**config.mk**
```make
export PLATFORM = ihp-sg13g2
export DESIGN_NAME = maxpool_relu1
export DESIGN_NICKNAME = d
export VERILOG_FILES = /design/src/rtl/maxpool_relu1.sv
export SDC_FILE = /design/constraint.sdc
export NUM_CORES = 1
export LEC_CHECK = 0
export BUFFER_PORTS_ARGS = -buffer_cell sg13g2_buf_2
export CAP_MARGIN = 25
export CORE_MARGIN = 20
export CORE_UTILIZATION = 50
export DETAILED_ROUTE_END_ITERATION = 10
export HOLD_SLACK_MARGIN = 0.05
export PLACE_DENSITY = 0.68
export SYNTH_ARGS = -nofsm -noshare
export SYNTH_HDL_FRONTEND = slang
export SYNTH_SLANG_ARGS = --single-unit
export TNS_END_PERCENT = 1
```
**constraint.sdc**
```tcl
create_clock -name clk -period 2.3 [get_ports clk]
set_clock_uncertainty 0.15 [all_clocks]
set_input_delay 0.23 -clock clk [delete_from_list [all_inputs] [get_ports clk]]
set_output_delay 0.23 -clock clk [all_outputs]
set_load 0.02 [all_outputs]
```
**src/rtl/maxpool_relu1.sv**
```systemverilog
// 2x2 stride-2 max pooling followed by ReLU over three lockstep channels.
// Input is a signed raster stream; the output is one non-negative value per pooled pixel.
module maxpool_relu1 #(
    parameter int unsigned CONV_BIT    = 12,
    parameter int unsigned HALF_WIDTH  = 12,
    parameter int unsigned HALF_HEIGHT = 12
) (
    input  logic                       clk,
    input  logic                       rst,
    input  logic                       valid_in,
    input  logic signed [CONV_BIT-1:0] conv_out_1,
    input  logic signed [CONV_BIT-1:0] conv_out_2,
    input  logic signed [CONV_BIT-1:0] conv_out_3,
    output logic        [CONV_BIT-1:0] max_value_1,
    output logic        [CONV_BIT-1:0] max_value_2,
    output logic        [CONV_BIT-1:0] max_value_3,
    output logic                       valid_out_relu,
    output logic                       frame_done
);

    localparam int unsigned NCH  = 3;
    localparam int unsigned COLS = 2 * HALF_WIDTH;
    localparam int unsigned ROWS = 2 * HALF_HEIGHT;
    localparam int unsigned CW   = $clog2(COLS);
    localparam int unsigned RW   = $clog2(ROWS);
    localparam int unsigned BW   = CW - 1;

    typedef logic signed [CONV_BIT-1:0] pix_t;

    pix_t                conv_in  [NCH];
    pix_t                h_q      [NCH];
    pix_t                h_d      [NCH];
    pix_t                line_q   [NCH][HALF_WIDTH];
    pix_t                pm       [NCH];
    pix_t                pair_max [NCH];
    logic [CONV_BIT-1:0] max_q    [NCH];
    logic [CONV_BIT-1:0] max_d    [NCH];

    logic [CW-1:0] col_q, col_d;
    logic [RW-1:0] row_q, row_d;
    logic          vout_q, vout_d;
    logic          fd_q, fd_d;
    logic [BW-1:0] bidx;
    logic          col_last, row_last, odd_col, odd_row;
    logic          emit, store;

    assign conv_in[0] = conv_out_1;
    assign conv_in[1] = conv_out_2;
    assign conv_in[2] = conv_out_3;

    assign bidx     = col_q[CW-1:1];
    assign odd_col  = col_q[0];
    assign odd_row  = row_q[0];
    assign col_last = (col_q == CW'(COLS - 1));
    assign row_last = (row_q == RW'(ROWS - 1));
    assign emit     = valid_in & odd_row & odd_col;
    assign store    = valid_in & ~odd_row & odd_col;

    // Horizontal pair max, then vertical max against the buffered even-row result.
    always_comb begin
        for (int unsigned ch = 0; ch < NCH; ch++) begin
            pm[ch]       = (h_q[ch] > conv_in[ch]) ? h_q[ch] : conv_in[ch];
            pair_max[ch] = (line_q[ch][bidx] > pm[ch]) ? line_q[ch][bidx] : pm[ch];
        end
    end

    // Next-state: position counters, hold register, registered outputs.
    always_comb begin
        col_d  = col_q;
        row_d  = row_q;
        h_d    = h_q;
        max_d  = max_q;
        vout_d = 1'b0;
        fd_d   = 1'b0;
        if (valid_in) begin
            col_d = col_last ? '0 : col_q + CW'(1);
            if (col_last) begin
                row_d = row_last ? '0 : row_q + RW'(1);
            end
            for (int unsigned ch = 0; ch < NCH; ch++) begin
                if (!odd_col) begin
                    h_d[ch] = conv_in[ch];
                end
            end
        end
        if (emit) begin
            for (int unsigned ch = 0; ch < NCH; ch++) begin
                max_d[ch] = pair_max[ch][CONV_BIT-1] ? '0 : unsigned'(pair_max[ch]);
            end
            vout_d = 1'b1;
            fd_d   = row_last & col_last;
        end
    end

    always_ff @(posedge clk) begin
        if (rst) begin
            col_q  <= '0;
            row_q  <= '0;
            vout_q <= 1'b0;
            fd_q   <= 1'b0;
            for (int unsigned ch = 0; ch < NCH; ch++) begin
                h_q[ch]   <= '0;
                max_q[ch] <= '0;
            end
        end else begin
            col_q  <= col_d;
            row_q  <= row_d;
            vout_q <= vout_d;
            fd_q   <= fd_d;
            for (int unsigned ch = 0; ch < NCH; ch++) begin
                h_q[ch]   <= h_d[ch];
                max_q[ch] <= max_d[ch];
            end
        end
    end

    // Row buffer is never reset: each entry is rewritten in the even row before use.
    always_ff @(posedge clk) begin
        if (store && !rst) begin
            for (int unsigned ch = 0; ch < NCH; ch++) begin
                line_q[ch][bidx] <= pm[ch];
            end
        end
    end

    assign max_value_1    = max_q[0];
    assign max_value_2    = max_q[1];
    assign max_value_3    = max_q[2];
    assign valid_out_relu = vout_q;
    assign frame_done     = fd_q;

endmodule

```
**ihp-sg13g2_excerpts/config.mk**
```make
# Some lines of ihp-sg13g2/config.mk
# The design's config.mk overrides what is set with ?=.
export DONT_USE_CELLS += \
sg13g2_lgcp_1 \
sg13g2_sighold \
sg13g2_slgcp_1 \
sg13g2_dfrbp_2
export CORE_MARGIN ?= 17.5
export PLACE_DENSITY ?= 0.65
export MIN_ROUTING_LAYER    ?= Metal2
export MAX_ROUTING_LAYER    ?= Metal5
```
**ihp-sg13g2_excerpts/tech.lef**
```lef
# Some lines of ihp-sg13g2/lef/sg13g2_tech.lef
LAYER Metal1
  TYPE ROUTING ;
  DIRECTION HORIZONTAL ;
  PITCH 0.42 ;
  WIDTH 0.16 ;
END Metal1
LAYER Metal2
  TYPE ROUTING ;
  DIRECTION VERTICAL ;
  PITCH 0.48 ;
  WIDTH 0.20 ;
END Metal2
LAYER Metal3
  TYPE ROUTING ;
  DIRECTION HORIZONTAL ;
  PITCH 0.42 ;
  WIDTH 0.20 ;
END Metal3
LAYER Metal4
  TYPE ROUTING ;
  DIRECTION VERTICAL ;
  PITCH 0.48 ;
  WIDTH 0.20 ;
END Metal4
LAYER Metal5
  TYPE ROUTING ;
  DIRECTION HORIZONTAL ;
  PITCH 0.42 ;
  WIDTH 0.20 ;
END Metal5
# Some lines of ihp-sg13g2/lef/sg13g2_stdcell.lef
SITE CoreSite
  CLASS CORE ;
  SIZE 0.48 BY 3.78 ;
END CoreSite
```
**ihp-sg13g2_excerpts/setRC.tcl**
```tcl
# Some lines of ihp-sg13g2/setRC.tcl
# Resistance in kohm and capacitance in pF, per um of wire. Final timing uses extracted values instead.
set_layer_rc -layer Metal2 -resistance 2.53519E-03 -capacitance 1.69121E-04
set_layer_rc -layer Metal3 -resistance 1.54329E-03 -capacitance 1.82832E-04
set_layer_rc -layer Metal4 -resistance 6.31424E-04 -capacitance 1.66454E-04
set_layer_rc -layer Metal5 -resistance 6.84051E-04 -capacitance 8.57431E-05
set_wire_rc -signal -resistance 2.07259E-03 -capacitance 1.73072E-04
set_wire_rc -clock -resistance 2.48603E-03 -capacitance 1.44812E-04
```
**ihp-sg13g2_excerpts/cells.lib**
```liberty
/* Parts of the Liberty data used for synthesis and timing (excerpt, values as in the source). It
   holds, for a selection of cell families, the type with the most instances after synthesis of run
   1. It also covers part of the worst setup path after layout of run 1. Some of that path's arcs
   have their delay table, with only the index points near the path's slews and loads. Where several
   tables fit an arc's edges, the slowest sets its delay; tables that set no delay on this path are
   left out. The other tables are samples, cut to their first index points. Everything else is left
   out. */
/* ihp-sg13g2/lib/sg13g2_stdcell_typ_1p20V_25C.lib */
library (sg13g2_stdcell_typ_1p20V_25C) {
  delay_model : table_lookup;
  capacitive_load_unit (1,pf);
  leakage_power_unit : "1pW";
  time_unit : "1ns";
  voltage_unit : "1V";
  input_threshold_pct_fall : 50;
  input_threshold_pct_rise : 50;
  nom_temperature : 25;
  nom_voltage : 1.2;
  output_threshold_pct_fall : 50;
  output_threshold_pct_rise : 50;
  slew_lower_threshold_pct_fall : 20;
  slew_lower_threshold_pct_rise : 20;
  slew_upper_threshold_pct_fall : 80;
  slew_upper_threshold_pct_rise : 80;
  operating_conditions (sg13g2_stdcell_typ_1p20V_25C) {
    process : 1;
    temperature : 25;
    voltage : 1.2;
  }
  lu_table_template (TIMING_DELAY_7x7ds1) {
    variable_1 : input_net_transition;
    variable_2 : total_output_net_capacitance;
  }
  power_lut_template (passive_POWER_7x1ds1) {
    variable_1 : input_transition_time;
  }
  cell (sg13g2_a21o_1) {
    area : 12.7008;
    pin (X) {
      direction : "output";
      function : "((A1*A2)+B1)";
      max_capacitance : 0.3;
      timing () {
        related_pin : "B1";
        timing_sense : positive_unate;
        timing_type : combinational;
        when : "(A1 * !A2)";
        cell_rise (TIMING_DELAY_7x7ds1) {
          index_1 ("0.0186, 0.0966");
          index_2 ("0.001, 0.0234, 0.039");
          values ( \
            "0.0528939, 0.119182, 0.162454", \
            "0.0869486, 0.154797, 0.198204" \
          );
        }
      }
    }
    pin (A1) {
      direction : "input";
      capacitance : 0.00271758;
      rise_capacitance : 0.00270998;
      fall_capacitance : 0.00272519;
    }
    pin (A2) {
      direction : "input";
      capacitance : 0.00280734;
      rise_capacitance : 0.00285139;
      fall_capacitance : 0.00276328;
    }
    pin (B1) {
      direction : "input";
      capacitance : 0.00263163;
      rise_capacitance : 0.00269596;
      fall_capacitance : 0.00256731;
    }
  }
  cell (sg13g2_a21oi_1) {
    area : 9.072;
    cell_leakage_power : 114.477;
    pin (Y) {
      direction : "output";
      function : "!((A1*A2)+B1)";
      max_capacitance : 0.3;
    }
    pin (A1) {
      direction : "input";
      capacitance : 0.00301392;
      rise_capacitance : 0.00298592;
      fall_capacitance : 0.00304192;
    }
    pin (A2) {
      direction : "input";
      capacitance : 0.00304949;
      rise_capacitance : 0.00309582;
      fall_capacitance : 0.00300316;
    }
    pin (B1) {
      direction : "input";
      capacitance : 0.00287829;
      rise_capacitance : 0.0029488;
      fall_capacitance : 0.00280779;
    }
  }
  cell (sg13g2_buf_1) {
    area : 7.2576;
    cell_leakage_power : 110.317;
    pin (X) {
      direction : "output";
      function : "A";
      max_capacitance : 0.3;
      timing () {
        related_pin : "A";
        timing_sense : positive_unate;
        timing_type : combinational;
        cell_rise (TIMING_DELAY_7x7ds1) {
          index_1 ("0.0186, 0.0966");
          index_2 ("0.001, 0.0234");
          values ( \
            "0.0497009, 0.115315", \
            "0.0829743, 0.149228" \
          );
        }
      }
    }
    pin (A) {
      direction : "input";
      capacitance : 0.00226339;
      rise_capacitance : 0.00229273;
      fall_capacitance : 0.00223405;
    }
  }
  cell (sg13g2_dfrbpq_1) {
    area : 48.9888;
    cell_leakage_power : 510.516;
    pin (Q) {
      direction : "output";
      function : "IQ";
      max_capacitance : 0.3;
    }
    pin (CLK) {
      direction : "input";
      capacitance : 0.00276968;
      rise_capacitance : 0.00296935;
      fall_capacitance : 0.00253673;
      internal_power () {
        rise_power (passive_POWER_7x1ds1) {
          index_1 ("0.0186, 0.0966");
          values ( \
            "0.0110468, 0.0106605" \
          );
        }
      }
    }
    pin (D) {
      direction : "input";
      capacitance : 0.00141962;
      rise_capacitance : 0.00140953;
      fall_capacitance : 0.00142972;
    }
    pin (RESET_B) {
      direction : "input";
      capacitance : 0.00508666;
      rise_capacitance : 0.00509659;
      fall_capacitance : 0.00507838;
    }
    ff (IQ,IQN) {
      clear : "RESET_B'";
      clocked_on : "CLK";
      next_state : "D";
    }
  }
  cell (sg13g2_dfrbpq_2) {
    area : 50.8032;
    pin (Q) {
      direction : "output";
      function : "IQ";
      max_capacitance : 0.6;
      timing () {
        related_pin : "CLK";
        timing_sense : non_unate;
        timing_type : rising_edge;
        cell_rise (TIMING_DELAY_7x7ds1) {
          index_1 ("0.0186, 0.0966, 0.174");
          index_2 ("0.001, 0.0468, 0.078");
          values ( \
            "0.167479, 0.239245, 0.282804", \
            "0.205028, 0.276785, 0.320311", \
            "0.230715, 0.302456, 0.345941" \
          );
        }
      }
    }
    pin (CLK) {
      direction : "input";
      capacitance : 0.00277906;
      rise_capacitance : 0.00297907;
      fall_capacitance : 0.00254571;
    }
    pin (D) {
      direction : "input";
      capacitance : 0.00142328;
      rise_capacitance : 0.00141333;
      fall_capacitance : 0.00143324;
    }
    pin (RESET_B) {
      direction : "input";
      capacitance : 0.00513072;
      rise_capacitance : 0.00514108;
      fall_capacitance : 0.00512209;
    }
    ff (IQ,IQN) {
      clear : "RESET_B'";
      clocked_on : "CLK";
      next_state : "D";
    }
  }
  cell (sg13g2_mux2_1) {
    area : 18.144;
    pin (X) {
      direction : "output";
      function : "(!S*A0)+(S*A1)";
      max_capacitance : 0.3;
      timing () {
        related_pin : "S";
        timing_sense : positive_unate;
        timing_type : combinational;
        when : "(!A0 * A1)";
        cell_rise (TIMING_DELAY_7x7ds1) {
          index_1 ("0.0186, 0.0966, 0.174");
          index_2 ("0.001, 0.0234");
          values ( \
            "0.0808728, 0.150152", \
            "0.113414, 0.183284", \
            "0.136715, 0.207691" \
          );
        }
      }
    }
    pin (A0) {
      direction : "input";
      capacitance : 0.00278055;
      rise_capacitance : 0.00282301;
      fall_capacitance : 0.00273808;
    }
    pin (A1) {
      direction : "input";
      capacitance : 0.00288461;
      rise_capacitance : 0.0029269;
      fall_capacitance : 0.00284232;
    }
    pin (S) {
      direction : "input";
      capacitance : 0.00505031;
      rise_capacitance : 0.00509659;
      fall_capacitance : 0.00500403;
    }
  }
  cell (sg13g2_nand2_1) {
    area : 7.2576;
    cell_leakage_power : 81.2456;
    pin (Y) {
      direction : "output";
      function : "!(A*B)";
      max_capacitance : 0.3;
    }
    pin (A) {
      direction : "input";
      capacitance : 0.00288593;
      rise_capacitance : 0.00292764;
      fall_capacitance : 0.00284422;
    }
    pin (B) {
      direction : "input";
      capacitance : 0.00297812;
      rise_capacitance : 0.00309603;
      fall_capacitance : 0.0028602;
    }
  }
  cell (sg13g2_nand4_1) {
    area : 10.8864;
    pin (Y) {
      direction : "output";
      function : "!(A*B*C*D)";
      max_capacitance : 0.3;
      timing () {
        related_pin : "B";
        timing_sense : negative_unate;
        timing_type : combinational;
        cell_fall (TIMING_DELAY_7x7ds1) {
          index_1 ("0.0186, 0.0966, 0.174");
          index_2 ("0.001, 0.0234");
          values ( \
            "0.0712232, 0.249198", \
            "0.0971045, 0.281225", \
            "0.115536, 0.311595" \
          );
        }
      }
    }
    pin (A) {
      direction : "input";
      capacitance : 0.00287103;
      rise_capacitance : 0.00290247;
      fall_capacitance : 0.00283958;
    }
    pin (B) {
      direction : "input";
      capacitance : 0.00301034;
      rise_capacitance : 0.00310698;
      fall_capacitance : 0.00291369;
    }
    pin (C) {
      direction : "input";
      capacitance : 0.00302907;
      rise_capacitance : 0.00313842;
      fall_capacitance : 0.00291972;
    }
    pin (D) {
      direction : "input";
      capacitance : 0.00299934;
      rise_capacitance : 0.00312127;
      fall_capacitance : 0.00287742;
    }
  }
  cell (sg13g2_nor2_1) {
    area : 7.2576;
    cell_leakage_power : 82.9235;
    pin (Y) {
      direction : "output";
      function : "!(A+B)";
      max_capacitance : 0.3;
    }
    pin (A) {
      direction : "input";
      capacitance : 0.00304068;
      rise_capacitance : 0.00301218;
      fall_capacitance : 0.00306918;
    }
    pin (B) {
      direction : "input";
      capacitance : 0.00291906;
      rise_capacitance : 0.00299277;
      fall_capacitance : 0.00284534;
    }
  }
  cell (sg13g2_o21ai_1) {
    area : 9.072;
    pin (Y) {
      direction : "output";
      function : "!((A1+A2)*B1)";
      max_capacitance : 0.3;
      timing () {
        related_pin : "A2";
        timing_sense : negative_unate;
        timing_type : combinational;
        cell_fall (TIMING_DELAY_7x7ds1) {
          index_1 ("0.0186, 0.0966, 0.174");
          index_2 ("0.001, 0.0234, 0.039");
          values ( \
            "0.0393224, 0.133673, 0.19786", \
            "0.0625656, 0.168741, 0.233757", \
            "0.0752713, 0.197652, 0.26575" \
          );
        }
      }
    }
    pin (A1) {
      direction : "input";
      capacitance : 0.00337155;
      rise_capacitance : 0.00346418;
      fall_capacitance : 0.00327892;
    }
    pin (A2) {
      direction : "input";
      capacitance : 0.0033406;
      rise_capacitance : 0.00352754;
      fall_capacitance : 0.00315366;
    }
    pin (B1) {
      direction : "input";
      capacitance : 0.00320963;
      rise_capacitance : 0.00329962;
      fall_capacitance : 0.00311964;
    }
  }
  cell (sg13g2_xnor2_1) {
    area : 14.5152;
    pin (Y) {
      direction : "output";
      function : "!(A^B)";
      max_capacitance : 0.3;
      timing () {
        related_pin : "B";
        timing_sense : positive_unate;
        timing_type : combinational;
        when : "A";
        cell_rise (TIMING_DELAY_7x7ds1) {
          index_1 ("0.0186, 0.0966, 0.174");
          index_2 ("0.001, 0.0234");
          values ( \
            "0.0680719, 0.134896", \
            "0.100331, 0.168662", \
            "0.121679, 0.190904" \
          );
        }
      }
    }
    pin (A) {
      direction : "input";
      capacitance : 0.00562179;
      rise_capacitance : 0.00565498;
      fall_capacitance : 0.0055886;
    }
    pin (B) {
      direction : "input";
      capacitance : 0.00508831;
      rise_capacitance : 0.00510961;
      fall_capacitance : 0.00506701;
    }
  }
}
```
======== Cells and area after synthesis of run 1, for the excerpt's cell types ========
cells by type
  cell                           count  area of all instances (um^2)
  dfrbpq_1                       513    25131.3
  a21oi_1                        400    3628.8
  nor2_1                         381    2765.1
  nand2_1                        206    1495.1
  buf_1                          199    1444.3
  o21ai_1                        148    1342.7
  mux2_1                         118    2141.0
  xnor2_1                        26     377.4
  a21o_1                         13     165.1
  nand4_1                        11     119.8
  types not in the excerpt (29)  531    8500.9
  all cells                      2546   47111.3

======== Cell delays on the worst setup path of the routed design of run 1 ========
With extracted wires. A load is pins plus wire; the timer also models wire resistance, so a delay can differ from the table's value at that load.
start of the path
  path type ............................... register to register
  launch clock arrival .................... 0.3312 ns
arc by arc
  cell      pins      transitions   input wire delay (ns)  input slew (ns)  fanout  output load (pF)  arc delay (ns)  arrival at the output (ns)
  dfrbpq_2  CLK -> Q  rise -> rise  0.0000                 0.0256           2       0.0171            0.1960          0.5272
  xnor2_1   B -> Y    rise -> rise  0.0003                 0.0474           1       0.0059            0.0947          0.6222
  nand4_1   B -> Y    rise -> fall  0.0001                 0.0801           2       0.0086            0.1534          0.7757
  a21oi_1   B1 -> Y   fall -> rise  0.0001                 0.1294           1       0.0056            0.1092          0.8849
  o21ai_1   A2 -> Y   rise -> fall  0.0001                 0.0875           2       0.0122            0.1120          0.9970
  a221oi_1  B1 -> Y   fall -> rise  0.0002                 0.0952           1       0.0111            0.2131          1.2103
  buf_8     A -> X    rise -> rise  0.0001                 0.1987           6       0.0363            0.1383          1.3487
  buf_2     A -> X    rise -> rise  0.0006                 0.0384           2       0.0099            0.0792          1.4285
  buf_1     A -> X    rise -> rise  0.0001                 0.0319           1       0.0064            0.0712          1.4998
  mux2_1    S -> X    rise -> rise  0.0001                 0.0354           1       0.0042            0.0979          1.5978
  a21o_1    B1 -> X   rise -> rise  0.0000                 0.0376           2       0.0206            0.1194          1.7173
  nand3_1   A -> Y    rise -> fall  0.0002                 0.0954           1       0.0079            0.1144          1.8319
  o21ai_1   B1 -> Y   fall -> rise  0.0002                 0.0957           1       0.0044            0.0643          1.8964
  a221oi_1  A1 -> Y   rise -> fall  0.0000                 0.0813           1       0.0044            0.0964          1.9929
  a221oi_1  A2 -> Y   fall -> rise  0.0000                 0.1074           2       0.0109            0.2404          2.2333
  buf_2     A -> X    rise -> rise  0.0001                 0.1974           6       0.0386            0.1829          2.4163
  mux2_1    S -> X    rise -> fall  0.0006                 0.0906           1       0.0049            0.1809          2.5978
  o21ai_1   A2 -> Y   fall -> rise  0.0000                 0.0411           1       0.0060            0.1024          2.7003
at the end point
  data arrival time ....................... 2.7003 ns
  data required time ...................... 2.3442 ns
  path slack .............................. -0.3562 ns

==> flow_summary.yaml, run 1 <==
critical_path:
  critPathLaunchType: "flop"
  r2r_slack_ps: -360
  slowest_delay_ps: 240
  worstPathBufferInverterCount: 4
  path_depth: 17
  crit_family: "compound AO/OA/AOI/OAI gates"
  regToRegStartpoint: "h_q[27]"
  slowest_stage: "a221oi_1"
  reg2regPathDepth: 17
  crit_type: "reg2reg"
  worstReg2RegEnd: "max_value_1[1]"
  crit_chain: "xnor2_1 > nand4_1 > a21oi_1 > o21ai_1 > a221oi_1 > buf_8 > buf_2 > buf_1 > mux2_1 > a21o_1 > nand3_1 > o21ai_1 > a221oi_1 > a221oi_1 > buf_2 > mux2_1 > o21ai_1"
  end_kind: "flop"
  worst-path-max-fanout: 6
  required_ps: 2340
  crit_arrival_ps: 2700
  crit_end: "max_value_1[1]"
  crit_path_start: "h_q[27]"
floorplan:
  ios: 77
  rows: 80
  chipHeight_um: 347
  nWellTaps: 0
  dieArea_um2: 120000
  die_w_um: 347
  core_um2: 92800
  start_util: 0.508
timing:
  maxSlewViolCount: 0
  post-route-period-util: 1.15
  fmax_ghz: 0.376
  fin_ws_ps: -356
  worstMarginPinSlew_ps: 492
  finalHoldViolCount: 0
  holdWs_ps: 130
  drv_fanout: 1
  setup_viol: 33
  fin_crit_ps: 2660
  slew_headroom: 0.804
  rsz0062_at_grt: "yes"
global_routing:
  grt_pass1_vias: 21200
  grt_max_degree: 17
  grt_usage: 0.101
  grt_overflow: 0
  grt_pass1_wl_um: 148000
  antenna_found_initial: 0
pwr:
  p_int_mw: 20.1
  netSwitchingFraction: 0.178
  power_density_nw_per_um2: 414
  p_sw_mw: 4.36
  p_leak_nw: 2500
  ir_worst_vdd_v: 0.0114
  pwr-share-comb: 0.113
  power_frac_clock: 0.368
  p_seq_frac: 0.519
cts:
  cts_tree: "built"
  cts.reportedPaths.clkPinSlew_ps: 30
  clockRootBuffer: "buf_16"
  htree_levels: 4
  worstSkewPairLatency_ps: 340
  numClockSinks: 513
  numCtsBuffers: 82
  cts.path.max_buffers: 3
place:
  dp_hpwl_um: 71200
  dp_cells: 3429
  port_buffers: 73
  gp_congestion: 0.487
finish:
  antenna_cells: 0
  syn2layout_area_growth_pct: 25.7
  layout.cells.non_filler: 3576
  drive_gt1_frac: 0.0984
  n_fill_cell: 4464
  final_util: 0.638
  nNetsFinal: 3600
routing:
  routed_wl_um: 94600
  ant_nets: 0
  dr.first_iter.drc_count: 1238
  drc: 0
  vias: 21000
  wl_per_cell_um: 26.4
  viasPerCell: 5.87
  firstDrtPassIters: 5
synthesis:
  ys.flop_type: "dfrbpq_1"
  yosys_warnings: 2
  ys_top_cells_by_area: "dfrbpq_1, mux4_1, a21oi_1"
  ys_seq_area_frac: 0.533
  synth_commonest_cells: "dfrbpq_1, a21oi_1, nor2_1"
  yosys.area.top_type: "dfrbpq_1"
  synth_top_area_frac: 0.533
  yosysMostFrequentCell: "dfrbpq_1"
  ys_types: 39
  ys_ff_latch: 513
  synthCells: 2546
  syn_avg_cell_area_um2: 18.5
  syn_area_um2: 47100
hold_path:
  worst_hold_startpoint: "max_value_1[6]"
  hold_path_class: "reg2reg"
flow_run:
  drv_cap: 0
run_status:
  violations: "max-fanout violations, negative setup slack"
  status: "finished, violations left"
worst min path at each step:
stage	end	cells after the start
finish	max_value_1[6]	2
global route	line_q[0][59]	4
CTS	line_q[0][59]	4
detailed placement	max_value_2[5]	2
global placement	line_q[0][389]	2
floorplan	line_q[0][247]	2
routing by layer:
layer | part of all wire | routed length [um] | track usage
Metal2 | 0.55 | 51900 | 0.263
Metal3 | 0.41 | 39000 | 0.152
Metal4 | 0.039 | 3690 | 0.00150
Metal5 | 0.00020 | 19 | 0
cells in the final DEF, fill, tap and decap left out, drive strengths merged, types with 4 or more instances in the layout:
master,count
buf,775
tiehi,513
dfrbpq,513
a21oi,403
nor2,381
nand2,207
o21ai,148
mux2,119
mux4,108
inv,93
nand2b,54
dlygate4sd3,38
a22oi,37
nor2b,29
xnor2,26
nor3,24
nand3,16
xor2,15
a221oi,15
a21o,13
nand4,11
nor4,10
and3,6
and4,6
and2,6
or2,4
registers in the layout, summed over array words and instances, names as in the netlist:
name,flops
max_value_3,11
row_q,5
col_q,5
frame_done,1
valid_out_relu,1
h_q,36
line_q,432
max_value_1,11
max_value_2,11
tightest hold or removal path, cell delays in order (launching register included):
cell and delay (ps):
dfrbpq_1 170, nand2_1 40, o21ai_1 40
stage by stage:
| step | setup WS [ps] | TNS (ps) | power [mW] | instance area [um2] |
|---|---|---|---|---|
| floorplan | -209 | -5550 | 14.8 | 50900 |
| global placement | -367 | -10170 | 15.4 | 53900 |
| detailed placement | -442 | -12620 | 15.4 | 53900 |
| CTS | -313 | -7840 | 24.5 | 59100 |
| global route | -529 | -13860 | 25.1 | 59200 |
| finish | -356 | -9120 | 24.5 | 59200 |
layout make-up:
class	count	area, um2	area share
inverter	92	504	0.00852
clock inverter	1	5.44	0.0000919
multi-input combinational	1641	18700	0.316
tie	516	3740	0.0633
timing repair buffer	715	6670	0.113
clock buffer	98	4450	0.0751
sequential	513	25100	0.425
power by group through the flow:
stage	registers [mW]	logic, mW	clock network (mW)
3_3_place_gp	12.8	2.59	0
2_1_floorplan	12.7	2.04	0
5_1_grt	12.7	3.01	9.41
3_5_place_dp	12.8	2.64	0
4_1_cts	12.7	2.72	9.08
6_report	12.7	2.77	9.03
kinds of logic (layout without fill, tap and decap cells):
kind of cell	after synthesis	count (layout)	synth area share
xor+xnor	41	41	0.0126
mux	227	227	0.133
other cells	2	516	0.000308
flops	513	513	0.533
buf+inv	390	906	0.0715
compound gates	616	616	0.123
simple gates	757	757	0.126
what timing repair did:
action | in CTS | in global routing
hold buffers | 38 | 0
gates resized for setup | 19 | 24
pin swaps | 14 | 19
cloned | 0 | 0
endpoints found under the hold margin | 40 | 0
setup endpoints to repair | 41 | 96
setup buffers | 9 | 1
Power figures use the tool's default switching activity.
==> run 2: changes to the inputs <==
Settings changed: REMOVE_ABC_BUFFERS set to 1.
==> flow_summary.yaml, run 2 (synthesis results as in run 1) <==
hold_path:
  hold_path_class: "reg2reg"
floorplan:
  chipHeight_um: 347
  ios: 77
  rows: 80
  nWellTaps: 0
  core_um2: 92800
  start_util: 0.508
  die_w_um: 347
  dieArea_um2: 120000
timing:
  drv_fanout: 1
  maxSlewViolCount: 0
  finalHoldViolCount: 0
  fin_ws_ps: -311
  rsz0062_at_grt: "yes"
  post-route-period-util: 1.14
  slew_headroom: 0.755
  fmax_ghz: 0.383
  fin_crit_ps: 2610
  setup_viol: 33
  worstMarginPinSlew_ps: 613
routing:
  routed_wl_um: 94700
  firstDrtPassIters: 5
  drc: 0
  viasPerCell: 5.82
  ant_nets: 0
  wl_per_cell_um: 26.5
  vias: 20800
  dr.first_iter.drc_count: 935
place:
  port_buffers: 73
  dp_hpwl_um: 72400
  gp_congestion: 0.494
global_routing:
  grt_overflow: 0
  grt_pass1_vias: 21300
  antenna_found_initial: 0
  grt_max_degree: 17
  grt_pass1_wl_um: 149000
  grt_usage: 0.102
critical_path:
  crit_end: "max_value_3[9]"
  worstReg2RegEnd: "max_value_3[9]"
  crit_type: "reg2reg"
  worst-path-max-fanout: 8
  crit_chain: "xnor2_1 > nand3_1 > nor4_1 > o21ai_1 > a221oi_1 > buf_1 > buf_1 > mux2_1 > xnor2_1 > and4_1 > and2_1 > o21ai_1 > a21oi_2 > buf_8 > mux2_1 > o21ai_1"
  crit_path_start: "h_q[9]"
  required_ps: 2340
  reg2regPathDepth: 16
  slowest_stage: "mux2_1"
  slowest_delay_ps: 210
  cp_common_cell: "o21ai_1"
  end_kind: "flop"
  crit_arrival_ps: 2650
  critPathLaunchType: "flop"
  regToRegStartpoint: "h_q[9]"
  r2r_slack_ps: -310
cts:
  cts.reportedPaths.clkPinSlew_ps: 30
  cts_tree: "built"
  numClockSinks: 513
  cts.path.max_buffers: 3
  numCtsBuffers: 82
  clockRootBuffer: "buf_16"
  htree_levels: 4
  worstSkewPairLatency_ps: 340
finish:
  top_register: "line_q"
  largest_reg_flops: 432
  syn2layout_area_growth_pct: 25.3
  mostFrequentLayoutCell: "tiehi"
  nNetsFinal: 3594
  antenna_cells: 0
  final_util: 0.636
  reg_top3: "line_q x432, h_q x36"
  n_fill_cell: 4488
  most-common-layout-cells: "tiehi, dfrbpq_1, buf_1, a21oi_1, nor2_1"
  drive_gt1_frac: 0.0908
pwr:
  p_int_mw: 20.1
  power_frac_clock: 0.369
  pwr-share-comb: 0.111
  netSwitchingFraction: 0.176
  p_seq_frac: 0.520
  power_density_nw_per_um2: 414
  power_mw: 24.4
  p_sw_mw: 4.30
  p_leak_nw: 2500
  ir_worst_vdd_v: 0.00833
run_status:
  violations: "max-fanout violations, negative setup slack"
  status: "finished, violations left"
flow_run:
  drv_cap: 0
## run 2: changes by cell type in the layout (fill, tap and decap cells not counted), sizes merged
cell,change
dlygate4sd3,-2
buf,-4
## run 2: final cells by class
cell class,instances,area [um2],area share
Clock buffer,98,4450,0.0753
Clock inverter,1,5.44,0.0000922
Inverter,92,504,0.00855
Multi-Input combinational cell,1641,18700,0.317
Sequential cell,513,25100,0.426
Tie cell,516,3740,0.0635
Timing Repair Buffer,709,6490,0.110
## run 2: metrics by stage
stage / setup slack [ps] / cell area [um2] / TNS [ps] / instances / hold WS [ps]
2_1_floorplan: -3600 / 48000 / -1493620 / 2762 / 112
3_3_place_gp: -403 / 53700 / -10610 / 3422 / 120
3_5_place_dp: -445 / 53700 / -12910 / 3423 / 126
4_1_cts: -274 / 58900 / -8010 / 3567 / 66.4
5_1_grt: -480 / 59000 / -14340 / 3570 / 123
6_report: -311 / 59000 / -8810 / 3570 / 131
## run 2: power groups by stage
| stage | Sequential, mW | Combinational, mW | Clock, mW |
|---|---|---|---|
| finish | 12.7 | 2.70 | 9.02 |
| global route | 12.7 | 2.94 | 9.40 |
| CTS | 12.7 | 2.66 | 9.08 |
| detailed placement | 12.8 | 2.59 | 0 |
| global placement | 12.8 | 2.54 | 0 |
| floorplan | 12.8 | 1.87 | 0 |
## run 2: worst min path at each step
stage | from | slack (ps) | end | cells after the start
detailed placement | line_q[0][103] | 130 | line_q[0][103] | 2
global placement | line_q[0][346] | 120 | line_q[0][346] | 2
CTS | conv_out_2[5] | 70 | h_q[17] | 5
finish | line_q[0][103] | 130 | line_q[0][103] | 2
global route | conv_out_2[11] | 120 | line_q[0][251] | 4
floorplan | line_q[0][247] | 110 | line_q[0][247] | 2
## run 2: routing by layer
metal / vias up / part of all wire / wire length, um / GRT usage
Metal1: 10700 / - / - / -
Metal2: 9613 / 0.53 / 50500 / 0.255
Metal3: 449 / 0.43 / 41200 / 0.162
Metal4: 4 / 0.031 / 2970 / 0.00132
Metal5: - / 0.00014 / 13 / 0
## run 2: critical path, delay by kind of cell, from the launching register on
kind	cells	cell delay (ps)
DFF	1	190
buffers and inverters	3	370
AOI/OAI and AO/OA	5	550
muxes	2	380
xor gates and xnor gates	2	210
and+or+nand+nor	4	620
## run 2: what timing repair did
action | CTS | global route
setup buffers | 9 | 3
resized for setup | 15 | 18
setup endpoints to repair | 33 | 65
pin swaps | 16 | 18
cloned | 0 | 0
hold buffers | 36 | 0
endpoints found under the hold margin | 36 | 0
==> run 3: changes to the inputs <==
Settings changed: PLACE_DENSITY 0.68 to 0.72, SKIP_CTS_REPAIR_TIMING set to 1.
==> flow_summary.yaml, run 3 (synthesis results as in run 1) <==
finish:
  largest_reg_flops: 432
  antenna_cells: 0
  most-common-layout-cells: "tiehi, dfrbpq_1, buf_1, a21oi_1, nor2_1"
  syn2layout_area_growth_pct: 25.2
  reg_top3: "line_q x432, h_q x36"
  stdcell_area_um2: 59000
  mostFrequentLayoutCell: "tiehi"
  top_register: "line_q"
  drive_gt1_frac: 0.0910
  layout.area.seq_um2: 25100
  n_fill_cell: 4454
  nNetsFinal: 3573
  multi_input_area_um2: 18700
timing:
  rsz0062_at_grt: "yes"
  post-route-period-util: 1.14
  fin_ws_ps: -312
  setup_viol: 33
  worstMarginPinSlew_ps: 476
  maxSlewViolCount: 0
  fmax_ghz: 0.383
  fin_crit_ps: 2610
  drv_fanout: 1
  slew_headroom: 0.810
  finalHoldViolCount: 0
routing:
  drc: 0
  dr.first_iter.drc_count: 1010
  vias: 20600
  wl_metal4_um: 2720
  wl_metal3_um: 41000
  viasPerCell: 5.81
  firstDrtPassIters: 5
  ant_nets: 0
  drt-metal2-wl_um: 49900
  routed_wl_um: 93700
  wl_per_cell_um: 26.4
floorplan:
  die_w_um: 347
  ios: 77
  dieArea_um2: 120000
  chipHeight_um: 347
  start_util: 0.508
  nWellTaps: 0
  core_um2: 92800
  rows: 80
pwr:
  ir_worst_vdd_v: 0.00588
  netSwitchingFraction: 0.176
  p_seq_frac: 0.520
  pwr-share-comb: 0.111
  p_leak_nw: 2510
  power_frac_clock: 0.369
  power_density_nw_per_um2: 414
  p_sw_mw: 4.31
  p_int_mw: 20.1
cts:
  cts_tree: "built"
  cts.reportedPaths.clkPinSlew_ps: 20
  cts.path.max_buffers: 3
  htree_levels: 4
  worstSkewPairLatency_ps: 330
  numCtsBuffers: 82
  clockRootBuffer: "buf_16"
  numClockSinks: 513
run_status:
  status: "finished, violations left"
  violations: "max-fanout violations, negative setup slack"
hold_path:
  worst_hold_startpoint: "conv_out_3[11]"
  whs_path_depth: 4
  min_to: "h_q[11]"
  hold_path_class: "in2reg"
global_routing:
  metal2_usage: 0.247
  grt_overflow: 0
  grt_use_metal4: 0.00282
  antenna_found_initial: 0
  globalRoutemetal3Util: 0.162
  grt_pass1_wl_um: 147000
  grt_max_degree: 17
  busiest_layer: "Metal2"
  grt_pass1_vias: 21300
  grt_usage: 0.101
critical_path:
  reg2regPathDepth: 15
  worstReg2RegEnd: "max_value_2[0]"
  crit_type: "reg2reg"
  worst-path-max-fanout: 5
  crit_path_start: "col_q[1]"
  required_ps: 2350
  end_kind: "flop"
  r2r_slack_ps: -310
  crit_arrival_ps: 2660
  regToRegStartpoint: "col_q[1]"
  critPathLaunchType: "flop"
place:
  port_buffers: 73
  gp_congestion: 0.500
  dp_hpwl_um: 71600
  place_area_um2: 53800
  dp_slack_ps: -516
flow_run:
  drv_cap: 0
[run 3: per-layer routing]
metal | vias up | part of all wire
Metal1 | 10700 | -
Metal5 | - | 0.00059
Metal4 | 4 | 0.029
Metal3 | 410 | 0.44
Metal2 | 9502 | 0.53
[run 3: power by group through the flow]
| stage | Clock (mW) | Combinational, mW | Sequential (mW) |
|---|---|---|---|
| after floorplan | 0 | 1.87 | 12.8 |
| after global placement | 0 | 2.54 | 12.8 |
| after detailed placement | 0 | 2.60 | 12.8 |
| after CTS | 9.07 | 2.62 | 12.7 |
| after global routing | 9.40 | 2.96 | 12.7 |
| final | 9.02 | 2.70 | 12.7 |
[run 3: worst max path at each step]
stage	end	slack [ps]	depth (start not counted)
after floorplan	max_value_1[10]	-3600	12
after global placement	max_value_1[5]	-430	18
after detailed placement	max_value_2[9]	-520	17
after CTS	max_value_2[9]	-410	16
after global routing	max_value_2[8]	-500	15
final	max_value_2[0]	-310	15
[run 3: layout make-up]
cell class / instances / area share
clock buffer: 98 / 0.0754
timing repair buffer: 688 / 0.110
tie: 516 / 0.0635
multi-input combinational: 1641 / 0.316
clock inverter: 1 / 0.0000923
sequential: 513 / 0.426
inverter: 92 / 0.00858
[run 3: critical path: stages, from the launching register on]
cell,delay [ps]
dfrbpq_1,230
buf_4,180
buf_4,150
buf_2,160
mux4_1,270
mux2_1,130
a22oi_1,200
nor2b_1,110
buf_1,90
nor4_2,130
nand4_1,110
nor3_1,110
a221oi_1,80
buf_2,150
mux2_1,140
o21ai_1,90
[run 3: through the flow]
stage	utilization	hold slack, ps	std cells	total power, mW	TNS [ps]
finish	0.636	84.1	3549	24.4	-8240
global route	0.636	55.5	3549	25.1	-13980
CTS	0.628	-104	3511	24.4	-11100
detailed placement	0.580	128	3412	15.4	-13740
global placement	0.580	121	3412	15.3	-11610
floorplan	-	112	2762	14.7	-1493620
